`src/rtl/uio_bus_arbiter.sv`:
```
// Round-robin owner of the shared uio pins: one requester at a time drives or samples the bus,
// with idle turnaround cycles on direction changes and a forced release after MAX_HOLD cycles.
module uio_bus_arbiter #(
    parameter int NREQ     = 4,
    parameter int DW       = 8,
    parameter int MAX_HOLD = 16,
    parameter int TURN     = 1
) (
    input  logic               clk,
    input  logic               rst,
    input  logic               ena,
    input  logic [NREQ-1:0]    req,
    input  logic [NREQ-1:0]    wr,
    input  logic [NREQ*DW-1:0] wdata,
    input  logic [NREQ-1:0]    done,
    input  logic [DW-1:0]      uio_in,
    output logic [NREQ-1:0]    gnt,
    output logic [DW-1:0]      rdata,
    output logic               rvalid,
    output logic [DW-1:0]      uio_out,
    output logic [DW-1:0]      uio_oe,
    output logic               busy,
    output logic               timeout
);

    localparam int IW = $clog2(NREQ);
    localparam int TW = $clog2(TURN + 1);
    localparam int HW = $clog2(MAX_HOLD + 1);

    typedef enum logic [1:0] {
        ST_IDLE,
        ST_TURN,
        ST_OWN
    } state_t;

    state_t          state;
    logic [IW-1:0]   last;
    logic [IW-1:0]   owner;
    logic [IW-1:0]   winner;
    logic [IW-1:0]   cand;
    logic            dir_q;
    logic [TW-1:0]   tcnt;
    logic [HW-1:0]   hcnt;
    logic            drive;

    // Scan downwards so the candidate closest after the last owner is the one left in winner.
    always_comb begin
        winner = last;
        cand   = '0;
        for (int k = NREQ; k >= 1; k--) begin
            cand = IW'((int'(last) + k) % NREQ);
            if (req[cand]) begin
                winner = cand;
            end
        end
    end

    always_ff @(posedge clk) begin
        if (rst) begin
            state   <= ST_IDLE;
            last    <= IW'(NREQ - 1);
            owner   <= '0;
            dir_q   <= 1'b0;
            tcnt    <= '0;
            hcnt    <= '0;
            gnt     <= '0;
            rdata   <= '0;
            rvalid  <= 1'b0;
            timeout <= 1'b0;
        end else begin
            timeout <= 1'b0;
            case (state)
                ST_IDLE: begin
                    if (ena && |req) begin
                        owner <= winner;
                        if (wr[winner] == dir_q) begin
                            state  <= ST_OWN;
                            hcnt   <= HW'(1);
                            gnt    <= NREQ'(1) << winner;
                            rvalid <= 1'b0;
                        end else begin
                            state <= ST_TURN;
                            tcnt  <= TW'(TURN - 1);
                        end
                    end
                end
                // Only a direction change gets here, so the new direction is simply the opposite one.
                ST_TURN: begin
                    if (!req[owner]) begin
                        state <= ST_IDLE;
                    end else if (tcnt == '0) begin
                        state  <= ST_OWN;
                        dir_q  <= ~dir_q;
                        hcnt   <= HW'(1);
                        gnt    <= NREQ'(1) << owner;
                        rvalid <= 1'b0;
                    end else begin
                        tcnt <= tcnt - 1'b1;
                    end
                end
                ST_OWN: begin
                    if (!dir_q) begin
                        rdata <= uio_in;
                    end
                    if (done[owner] || !req[owner] || hcnt == HW'(MAX_HOLD)) begin
                        state   <= ST_IDLE;
                        gnt     <= '0;
                        rvalid  <= 1'b0;
                        last    <= owner;
                        timeout <= !done[owner] && req[owner];
                    end else begin
                        hcnt   <= hcnt + 1'b1;
                        rvalid <= ~dir_q;
                    end
                end
                default: state <= ST_IDLE;
            endcase
        end
    end

    assign busy    = (state != ST_IDLE);
    assign drive   = (state == ST_OWN) && dir_q;
    assign uio_oe  = {DW{drive}};
    assign uio_out = drive ? wdata[int'(owner)*DW +: DW] : '0;

endmodule

```
`config.mk`:
```
export PLATFORM = asap7
export DESIGN_NAME = uio_bus_arbiter
export DESIGN_NICKNAME = d
export VERILOG_FILES = /design/src/rtl/uio_bus_arbiter.sv
export SDC_FILE = /design/constraint.sdc
export NUM_CORES = 1
export LEC_CHECK = 0
export BUFFER_PORTS_ARGS = -buffer_cell BUFx4_ASAP7_75t_R
export CAP_MARGIN = 5
export CORE_ASPECT_RATIO = 2
export CORE_UTILIZATION = 30
export CORNER = TC
export CTS_CLUSTER_DIAMETER = 20
export DETAILED_ROUTE_END_ITERATION = 8
export GPL_ROUTABILITY_DRIVEN = 0
export PLACE_DENSITY_LB_ADDON = 0.2
export SYNTH_ARGS = -nofsm -noshare
export SYNTH_HDL_FRONTEND = slang
export SYNTH_SLANG_ARGS = --single-unit
```
`constraint.sdc`:
```
# times in ps, capacitances in fF
create_clock -name clk -period 490 [get_ports clk]
set_input_delay 24.5 -clock clk [delete_from_list [all_inputs] [get_ports clk]]
set_output_delay 24.5 -clock clk [all_outputs]
set_load 2 [all_outputs]
```
# Yosys cells after proc, flatten, opt, wreduce, memory -nomap -nowiden
# Cells that the tools add are included.
[word_totals]
register_bits = 27
output_inout_bits = 31
word_cells = 111
[op_classes]
n_addsub = 6
n_lt_le_gt_ge = 6
eq_ne = 12
n_shift = 3
mux = 48
n_bitwise = 4
n_reduce_logical = 22
[ops]
columns = ["cell", "count"]
rows = [
  ["32-bit by 6-bit indexed part select with 8-bit output", 1],
  ["5-bit 2-to-1 mux", 5],
  ["4-bit 2-to-1 mux", 5],
  ["2-bit by 3-bit less-than comparator with 1-bit output (second input constant)", 6],
  ["2-bit 2-to-1 mux", 9],
  ["1-bit 2-to-1 mux", 16],
  ["5-bit case mux with 3 select lines", 1],
  ["1-bit binary-select mux with 2-bit select", 7],
  ["2-bit inequality test (second input constant)", 7],
  ["4-bit case mux with 3 select lines", 1],
  ["6-bit AND reduction", 2],
  ["8-bit 2-to-1 mux", 1],
  ["1-bit by 2-bit << shifter with 4-bit output (first input constant)", 2],
  ["2-bit case mux with 3 select lines", 1],
  ["2-bit AND reduction", 3],
  ["3-bit AND reduction", 2],
  ["5-bit by 1-bit adder with 5-bit output (second input constant)", 1],
  ["5-bit equality test (second input constant)", 1],
  ["5-bit AND reduction", 1],
  ["2-bit by 1-bit adder with 2-bit output (second input constant)", 2],
  ["2-bit adder (second input constant)", 2],
  ["1-bit inverter", 4],
  ["4-bit AND reduction", 1],
  ["2-bit nonzero test", 2],
  ["other kinds (14)", 18],
]

# Depth between registers and ports, before layout
# Gate-level depths: netlist of run 1.
[logic_depth]
depth_word = 13
mapped_depth = 9

# Least setup slack after synthesis of run 1
# OpenSTA, ideal clock, no wires.
[synth_timing]
path_type = "flip-flop to flip-flop"
start = "reg last[1]"
end = "reg gnt[0]"
setup_ps = 21.4
arrival_time_ps = 319.4
t_required_ps = 468.6
setup_slack_ps = 149.2
stages_incl_launch_ff = 9
n_path_buf = 1
path_cell_list = "DFFHQNx1 > INVx2 > AO22x1 > AOI221x1 > OA211x2 > OR3x1 > BUFx6f > OR4x1 > AOI21x1"
[synth_via]
elab_chain_cells = 12
word_cells_on_any_way = 25
[synth_rtl]
columns = ["item", "line", "rtl"]
rows = [
  ["from (decl)", "37", "logic [IW-1:0] last;"],
  ["from (signal assigned)", "61", "last <= IW'(NREQ - 1);"],
  ["from (signal assigned)", "109", "last <= owner;"],
  ["2-bit by 1-bit adder with 2-bit output", "51", "cand = IW'((int'(last) + k) % NREQ);"],
  ["1-bit binary-select mux with 2-bit select", "52", "if (req[cand]) begin"],
  ["1-bit 2-to-1 mux (not written as such)", "52", ""],
  ["2-bit 2-to-1 mux (3 in series)", "52", ""],
  ["2-bit 2-to-1 mux (*)", "52", ""],
  ["1-bit binary-select mux with 2-bit select", "76", "if (wr[winner] == dir_q) begin"],
  ["1-bit 2-to-1 mux (not written as such)", "76", ""],
  ["1-bit equality test", "76", ""],
  ["2-bit inequality test (no line)", "--", ""],
  ["6-bit AND reduction (no line)", "--", ""],
  ["to (signal assigned)", "79", "gnt <= NREQ'(1) << winner;"],
  ["to (signal assigned)", "95", "gnt <= NREQ'(1) << owner;"],
  ["to (decl)", "17", "output logic [NREQ-1:0] gnt,"],
]
# Mark *: on every way between the ends. The rest lies on a longest branch, timed or not. The select of a mux whose other input is x is not followed.
# A chain may end at the register's enable or synchronous reset.

# Worst setup path in the final report of run 1
[layout_timing]
start = "reg state[1]"
end = "out uio_out[7]"
[layout_via]
elab_chain_cells = 3
[layout_rtl]
columns = ["item", "line", "rtl"]
rows = [
  ["from (decl)", "36", "state_t state;"],
  ["from (signal assigned)", "60", "state <= ST_IDLE;"],
  ["from (signal assigned)", "77", "state <= ST_OWN;"],
  ["from (signal assigned)", "82", "state <= ST_TURN;"],
  ["2-bit equality test", "122", "assign drive = (state == ST_OWN) && dir_q;"],
  ["1-bit logical AND", "122", ""],
  ["8-bit 2-to-1 mux", "124", "assign uio_out = drive ? wdata[int'(owner)*DW +: DW] : '0;"],
  ["to (decl)", "20", "output logic [DW-1:0] uio_out,"],
]
# No other way between the ends.

==> flow_summary_export.csv, run 1 <==
group,metric,value,unit
setup_path,worst-setup-path-type,"flop to output port",
routing,drc_errors,0,
setup_path,max_stage_delay,83,ps
routing,postRouteWirelength,754,µm
worst_hold_path,hp-class,"input pin to flop",
cts,clock_latency,55,ps
job,maxCapViolations,0,
grt,overflow,0,
setup_path,r2r_start,"last[1]$_SDFFE_PP1P_",
cts,clk_pin_slew_worst_paths,29,ps
synth,synthFlopType,"DFFHQNx1",
cts,cts.htree.levels,1,
timing,period_share,77.7,%
synth,yosysSeqAreaShare,25.5,%
floorplan,rows,51,
timing,slew_violations,0,
routing,vias,2523,
cts,post_cts.repair.setup_buffers,0,
floorplan,die_h,16.1,µm
floorplan,die_x,9.04,µm
power,powerDensity,6610,mW/mm²
synth,synth_area_leaders,"DFFHQNx1 (25%), OA211x2 (9.0%), AO21x1 (8.8%), AND2x2 (7.1%), BUFx2 (4.9%)",
timing,max_slew.worst_pin.slew,124,ps
synth,synth_common_cells,"AO21x1 (30), INVx1 (30), DFFHQNx1 (26)",
routing,wl_per_cell,1.73,µm
power,peakVddDrop,1270,µV
setup_path,arrival,356,ps
grt,grt_pass1_vias,2615,
cts,cts_tree,"done",
placement,portBuffers,85,
synth,synth-seq-cells,26,
setup_path,crit_path_cell_trace,"INVx1 -> NAND2x1 -> NOR2x1 -> OA211x2 -> BUFx4",
synth,synth_top_area_share,25.5,%
routing,vias_per_cell,5.77,
synth,async_flop_share,0,%
floorplan,die-area,145,µm²
timing,finalSetupViolCount,0,
timing,max_freq,2630,MHz
outcome,status,"completed",
worst_hold_path,hp-start,"uio_in[0]",
timing,fin_crit,381,ps
routing,antenna_left,0,
cts,clock-root-buffer,"BUFx4",
synth,postSynthAreaPerCell,0.112,µm²
finish,antenna_cells,0,
setup_path,path_max_fanout,16,
timing,grt_setup_unrepaired,"no",
cts,clockBufferDepth,2,
power,p_leak,0.0384,µW
grt,grt_max_degree,21,
setup_path,startpoint,"state[1]$_SDFFE_PP0P_",
finish,nets,391,
floorplan,initial_utilization,31.0,%
timing,finalHoldViolations,0,
routing,first_iter_violations,38,
timing,fin_setup_tns,0,ps
grt,grt_use_total,6.64,%
timing,maxSlewHeadroom,61.2,%
synth,ys_warn_count,1,
setup_path,cpMaxStageDelayCell,"DFFHQNx1",
floorplan,io-pin-count,86,
synth,synth_cell_types,33,
finish,final_util,41.9,%
setup_path,crit_path_end_kind,"output port",
cts,cts_sinks,26,
grt,grt_pass1_wl,1.21,mm
synth,synth_area,29.8,µm²
synth,syn-num-nets,321,
synth,syn-instance-count,266,
synth,synth_top_area_cell,"DFFHQNx1",
routing,dr.pass1.iters,3,
timing,skew,3.46,ps
floorplan,coreArea,95.9,µm²
placement,dp_hpwl,657,µm
finish,area_growth,35.1,%
setup_path,worstSetupStartpointType,"flop",
finish,post_route_cells_drive_above_1_share,50.4,%
setup_path,worstPathRequired,466,ps
cts,numCtsBuffers,3,
==> logic make-up (layout without fill, tap and decap cells) <==
logic type	Yosys count	count (layout)	synth area share, %
compound gates	89	89	34.1
xor+xnor	1	1	0.539
buf+inv	56	125	11.3
flops	26	26	25.5
simple gates	94	94	28.6
==> final cells by class <==
class                   count  area, µm²
well taps                 102       2.97
flip-flops and latches     26       7.58
multi-input cells         184       18.8
fillers                   519       55.7
inverters                  32       1.43
clock buffers               3      0.306
clock inverters             1     0.0729
repair buffers             89       9.01
==> placed cells by master (no fill, tap or decap) <==
master    count
NAND2x1      14
AOI21x1       8
AOI221x1      1
INVx3         1
OA211x2      23
INVx2         2
AO22x1        1
AND4x1        2
OA31x2        1
NOR2x1        5
BUFx4        88
AND5x1        2
NOR3x1        1
OR5x1         1
AND3x1       12
AO21x2        1
BUFx2         1
XOR2x2        1
AO211x2       2
OA21x2        7
AO21x1       30
AOI211x1      3
OR4x1         6
OR2x2        13
AO32x1        3
OR3x1        13
AO221x1       1
BUFx3         3
AO31x2        1
AND2x2       24
DFFHQNx1     26
INVx1        30
OAI21x1       7
OR3x2         1
==> final timing paths <==
check,to,slack (ps),cells after the start
min reg2reg,gnt[3]$_SDFFE_PP0P_,63,3
max reg2reg,gnt[0]$_SDFFE_PP0P_,121,7
min,rdata[0]$_SDFFE_PP0P_,4,2
max,uio_out[7],109,5
==> registers in the layout, indices dropped and copies added, names as in the netlist, 2 cells and up <==
signal  cells
rdata       8
state       2
gnt         4
owner       2
last        2
hcnt        5
==> what timing repair did <==
item | 4_1_cts | 5_1_grt
hold buffers | 1 | 0
resized for setup | 0 | 0
endpoints found under the hold margin | 6 | 0
==> per-layer routing <==
metal / global-route usage (%) / vias up / routed length [µm]
M1: - / 1061 / -
M2: 9.63 / 1296 / 204
M3: 16.3 / 127 / 443
M4: 2.81 / 39 / 68
M5: 2.86 / 0 / 38
M6: 0 / 0 / 0
M7: 0 / - / 0
==> critical path, delay by kind of cell, from the launching register on <==
kind | cells | cell delay [ps]
buffers and inverters | 2 | 59
AOI/OAI and AO/OA | 1 | 66
DFF | 1 | 83
and+or+nand+nor | 2 | 87
==> through the flow <==
stage	instance area (µm²)	hold WS [ps]	setup WS [ps]	instances	power, µW
final	40.2	4.10	109	437	266
after global routing	40.2	0.664	86.1	437	276
after global placement	39.7	55.3	128	432	237
after floorplan	29.8	43.9	149	266	207
after CTS	40.2	3.41	104	437	268
after detailed placement	39.7	54.8	122	432	237
==> power by group <==
part,switching (µW),leakage [µW],internal [µW]
Combinational,69.2,0.0322,74.4
Clock,20.5,0.000435,12.1
Sequential,9.54,0.00576,80.1
No activity file was read; power rests on OpenSTA's default activity.
==> run 2: changes to the inputs <==
--- a/config.mk
+++ b/config.mk
@@ -5,6 +5,7 @@
 export SDC_FILE = /design/constraint.sdc
 export NUM_CORES = 1
 export LEC_CHECK = 0
+export ABC_AREA = 1
 export BUFFER_PORTS_ARGS = -buffer_cell BUFx4_ASAP7_75t_R
 export CAP_MARGIN = 5
 export CORE_ASPECT_RATIO = 2
==> constraint.sdc (replaced) <==
# times in ps, capacitances in fF
create_clock -name clk -period 320 [get_ports clk]
set_input_delay 16 -clock clk [delete_from_list [all_inputs] [get_ports clk]]
set_output_delay 16 -clock clk [all_outputs]
set_load 2 [all_outputs]
==> run 2 against run 1 <==
  * The flow now finishes with violations (negative setup slack)
  * Design area up 16%
  * Register-to-register slack worse by 180 ps
  * Count of clock-buffer cells in the layout unchanged
  * Utilization is 1.8 points higher
  * Synthesized area up 8.4%
  * Synthesized cell count is 7.9% higher
  * Sequential share of layout area is 2.5 points lower
  * Total power increased to 3.3 times the previous value
  * Critical endpoint is now rvalid$_SDFFE_PP0P_
  * Largest cell class unchanged
  * Highest routed layer unchanged
==> flow_summary_export.csv, run 2 <==
group,metric,value,unit
outcome,status,"complete, but fails checks",
outcome,failed_checks,"negative setup slack",
floorplan,die-area,156,µm²
synth,synth-seq-cells,26,
timing,max_freq,2620,MHz
timing,fin_crit,382,ps
cts,numCtsBuffers,3,
timing,layout_setup_ws,-61.7,ps
floorplan,die_h,16.7,µm
synth,synth_common_cells,"OA21x2 (50), INVx1 (44), OAI21x1 (30)",
placement,dp_hpwl,666,µm
synth,synth_area,32.3,µm²
grt,grt_pass1_vias,2840,
synth,synth_top_area_cell,"DFFHQNx1",
timing,slew_violations,0,
power,peakVddDrop,5350,µV
grt,grt_pass1_wl,1.30,mm
routing,antenna_left,0,
synth,synth_area_leaders,"DFFHQNx1 (23%), OA21x2 (16%), OAI21x1 (11%), INVx1 (6.0%), NOR2x1 (5.7%)",
finish,post_route_cells_drive_above_1_share,52.7,%
synth,ys_warn_count,1,
setup_path,cpMaxStageDelayCell,"DFFHQNx1",
routing,drc_errors,0,
cts,clk_pin_slew_worst_paths,28,ps
finish,regMostFlops,"rdata",
synth,postSynthAreaPerCell,0.112,µm²
grt,grt_max_degree,22,
cts,clock-root-buffer,"BUFx4",
placement,portBuffers,85,
cts,clockBufferDepth,2,
synth,synth_compound_area_share,39.2,%
grt,overflow,0,
finish,stdcell_count,503,
finish,fillers,579,
routing,vias_per_cell,5.50,
finish,nets,452,
setup_path,arrival,426,ps
timing,timing.hold.ws,1.57,ps
finish,reg.largest.list,"rdata: 8 flops, hcnt: 5 flops, gnt: 4 flops",
job,maxCapViolations,0,
power,power.total,881,µW
cts,cts_tree,"done",
finish,multi_input_comb_area,20.9,µm²
finish,layout_commonest_cell,"BUFx4",
finish,area_growth,43.9,%
synth,synthFlopType,"DFFHQNx1",
routing,postRouteWirelength,809,µm
synth,synth_cell_types,25,
grt,grt_use_total,6.44,%
worst_hold_path,hp-class,"input pin to flop",
synth,syn-instance-count,287,
routing,wl_per_cell,1.61,µm
power,powerDensity,19000,mW/mm²
synth,yosysSeqAreaShare,23.5,%
finish,largest_reg_flops,8,
setup_path,path_max_fanout,10,
routing,first_iter_violations,29,
timing,period_share,119,%
synth,synth_most_common_cell,"OA21x2",
synth,syn-num-nets,342,
setup_path,crit_path_cell_trace,"BUFx6f -> XOR2x2 -> OAI21x1 -> NAND2x2 -> AOI21x1 -> XOR2x2 -> NOR2x1 -> NOR2x1 -> OAI21x1 -> NAND2x1 -> AOI21x1 -> BUFx6f -> NOR2x2 -> OA21x2",
cts,cts.htree.levels,1,
synth,synthXorXnorAreaFrac,2.03,%
synth,synth_comb_area_leader,"compound AO/OA/AOI/OAI gates",
floorplan,coreArea,106,µm²
timing,maxSlewHeadroom,73.5,%
power,p_leak,0.0465,µW
setup_path,worstSetupStartpointType,"flop",
timing,skew,3.53,ps
timing,finalHoldViolations,0,
synth,async_flop_share,0,%
floorplan,die_x,9.33,µm
finish,antenna_cells,0,
cts,cts_sinks,26,
finish,final_area,46.4,µm²
cts,clock_latency,56,ps
synth,synthAdderAreaFrac,0,%
floorplan,rows,54,
timing,grt_setup_unrepaired,"yes",
timing,finalSetupViolCount,12,
floorplan,io-pin-count,86,
synth,yosys.area_share.simple,23.6,%
finish,seqCellArea,7.60,µm²
placement,placed_cell_area,45.7,µm²
floorplan,initial_utilization,30.4,%
setup_path,crit_path_end_kind,"flop",
placement,dp_cells,495,
finish,final_util,43.7,%
setup_path,worstPathRequired,364,ps
setup_path,worst-setup-path-type,"flop to flop",
finish,final_cell_mix,"BUFx4 (88), OA21x2 (50), INVx1 (43), BUFx3 (35), OAI21x1 (30)",
timing,max_slew.worst_pin.slew,84.7,ps
setup_path,max_stage_delay,56,ps
synth,synth_top_area_share,23.5,%
routing,vias,2764,
routing,dr.pass1.iters,3,
## run 2: what timing repair did
action	4_1_cts	5_1_grt
setup buffers	3	1
resized for setup	1	2
hold endpoints to repair	9	0
setup endpoints to repair	20	12
pin swaps	5	3
hold buffers	1	0
## run 2: report_power, final
part	switching (µW)	internal, µW	total, µW	leakage, µW
clock	28.7	17.3	45.9	0.000358
sequential	19.3	148	168	0.00582
combinational	347	320	667	0.0403
## run 2: kinds of logic (layout without fill, tap and decap cells)
logic type,after synthesis,count (layout)
AOI/OAI and AO/OA,117,117
and+or+nand+nor,74,74
buffers and inverters,66,174
DFF,26,26
xor gates and xnor gates,4,4
## run 2: routing by layer
layer / up-vias / wire [µm] / GRT usage (%)
M1: 1169 / - / -
M2: 1410 / 311 / 13.9
M3: 145 / 395 / 12.9
M4: 40 / 63 / 1.76
M5: 0 / 39 / 2.76
M6: 0 / 0 / 0
M7: - / 0 / 0
## run 2: path summary, 6_finish.rpt
path	from	end	slack (ps)	cells after the start
max	last[0]$_SDFFE_PP1P_	rvalid$_SDFFE_PP0P_	-62	14
min	rst	hcnt[4]$_SDFFE_PP0P_	2	3
max reg2reg	last[0]$_SDFFE_PP1P_	rvalid$_SDFFE_PP0P_	-62	14
min reg2reg	gnt[2]$_SDFFE_PP0P_	gnt[2]$_SDFFE_PP0P_	64	3
## run 2: area by class of cell
cell class	instances	share of cell area [%]
repair buffers	125	26.7
multi-input cells	195	45.1
inverters	46	4.43
flip-flops and latches	26	16.4
clock buffers	3	0.659
well taps	108	6.78
## run 2: per-stage QoR
step	setup TNS, ps	setup slack, ps
2_1_floorplan	-765	-68.2
3_3_place_gp	-720	-65.8
3_5_place_dp	-746	-68.1
4_1_cts	-692	-63.2
5_1_grt	-830	-75.2
6_report	-673	-61.7
## run 2: critical path, delay by kind of cell, from the launching register on
family	cells	cell delay [ps]
flops	1	56
xor+xnor	2	89
buf+inv	2	55
compound gates	5	85
simple gates	5	81
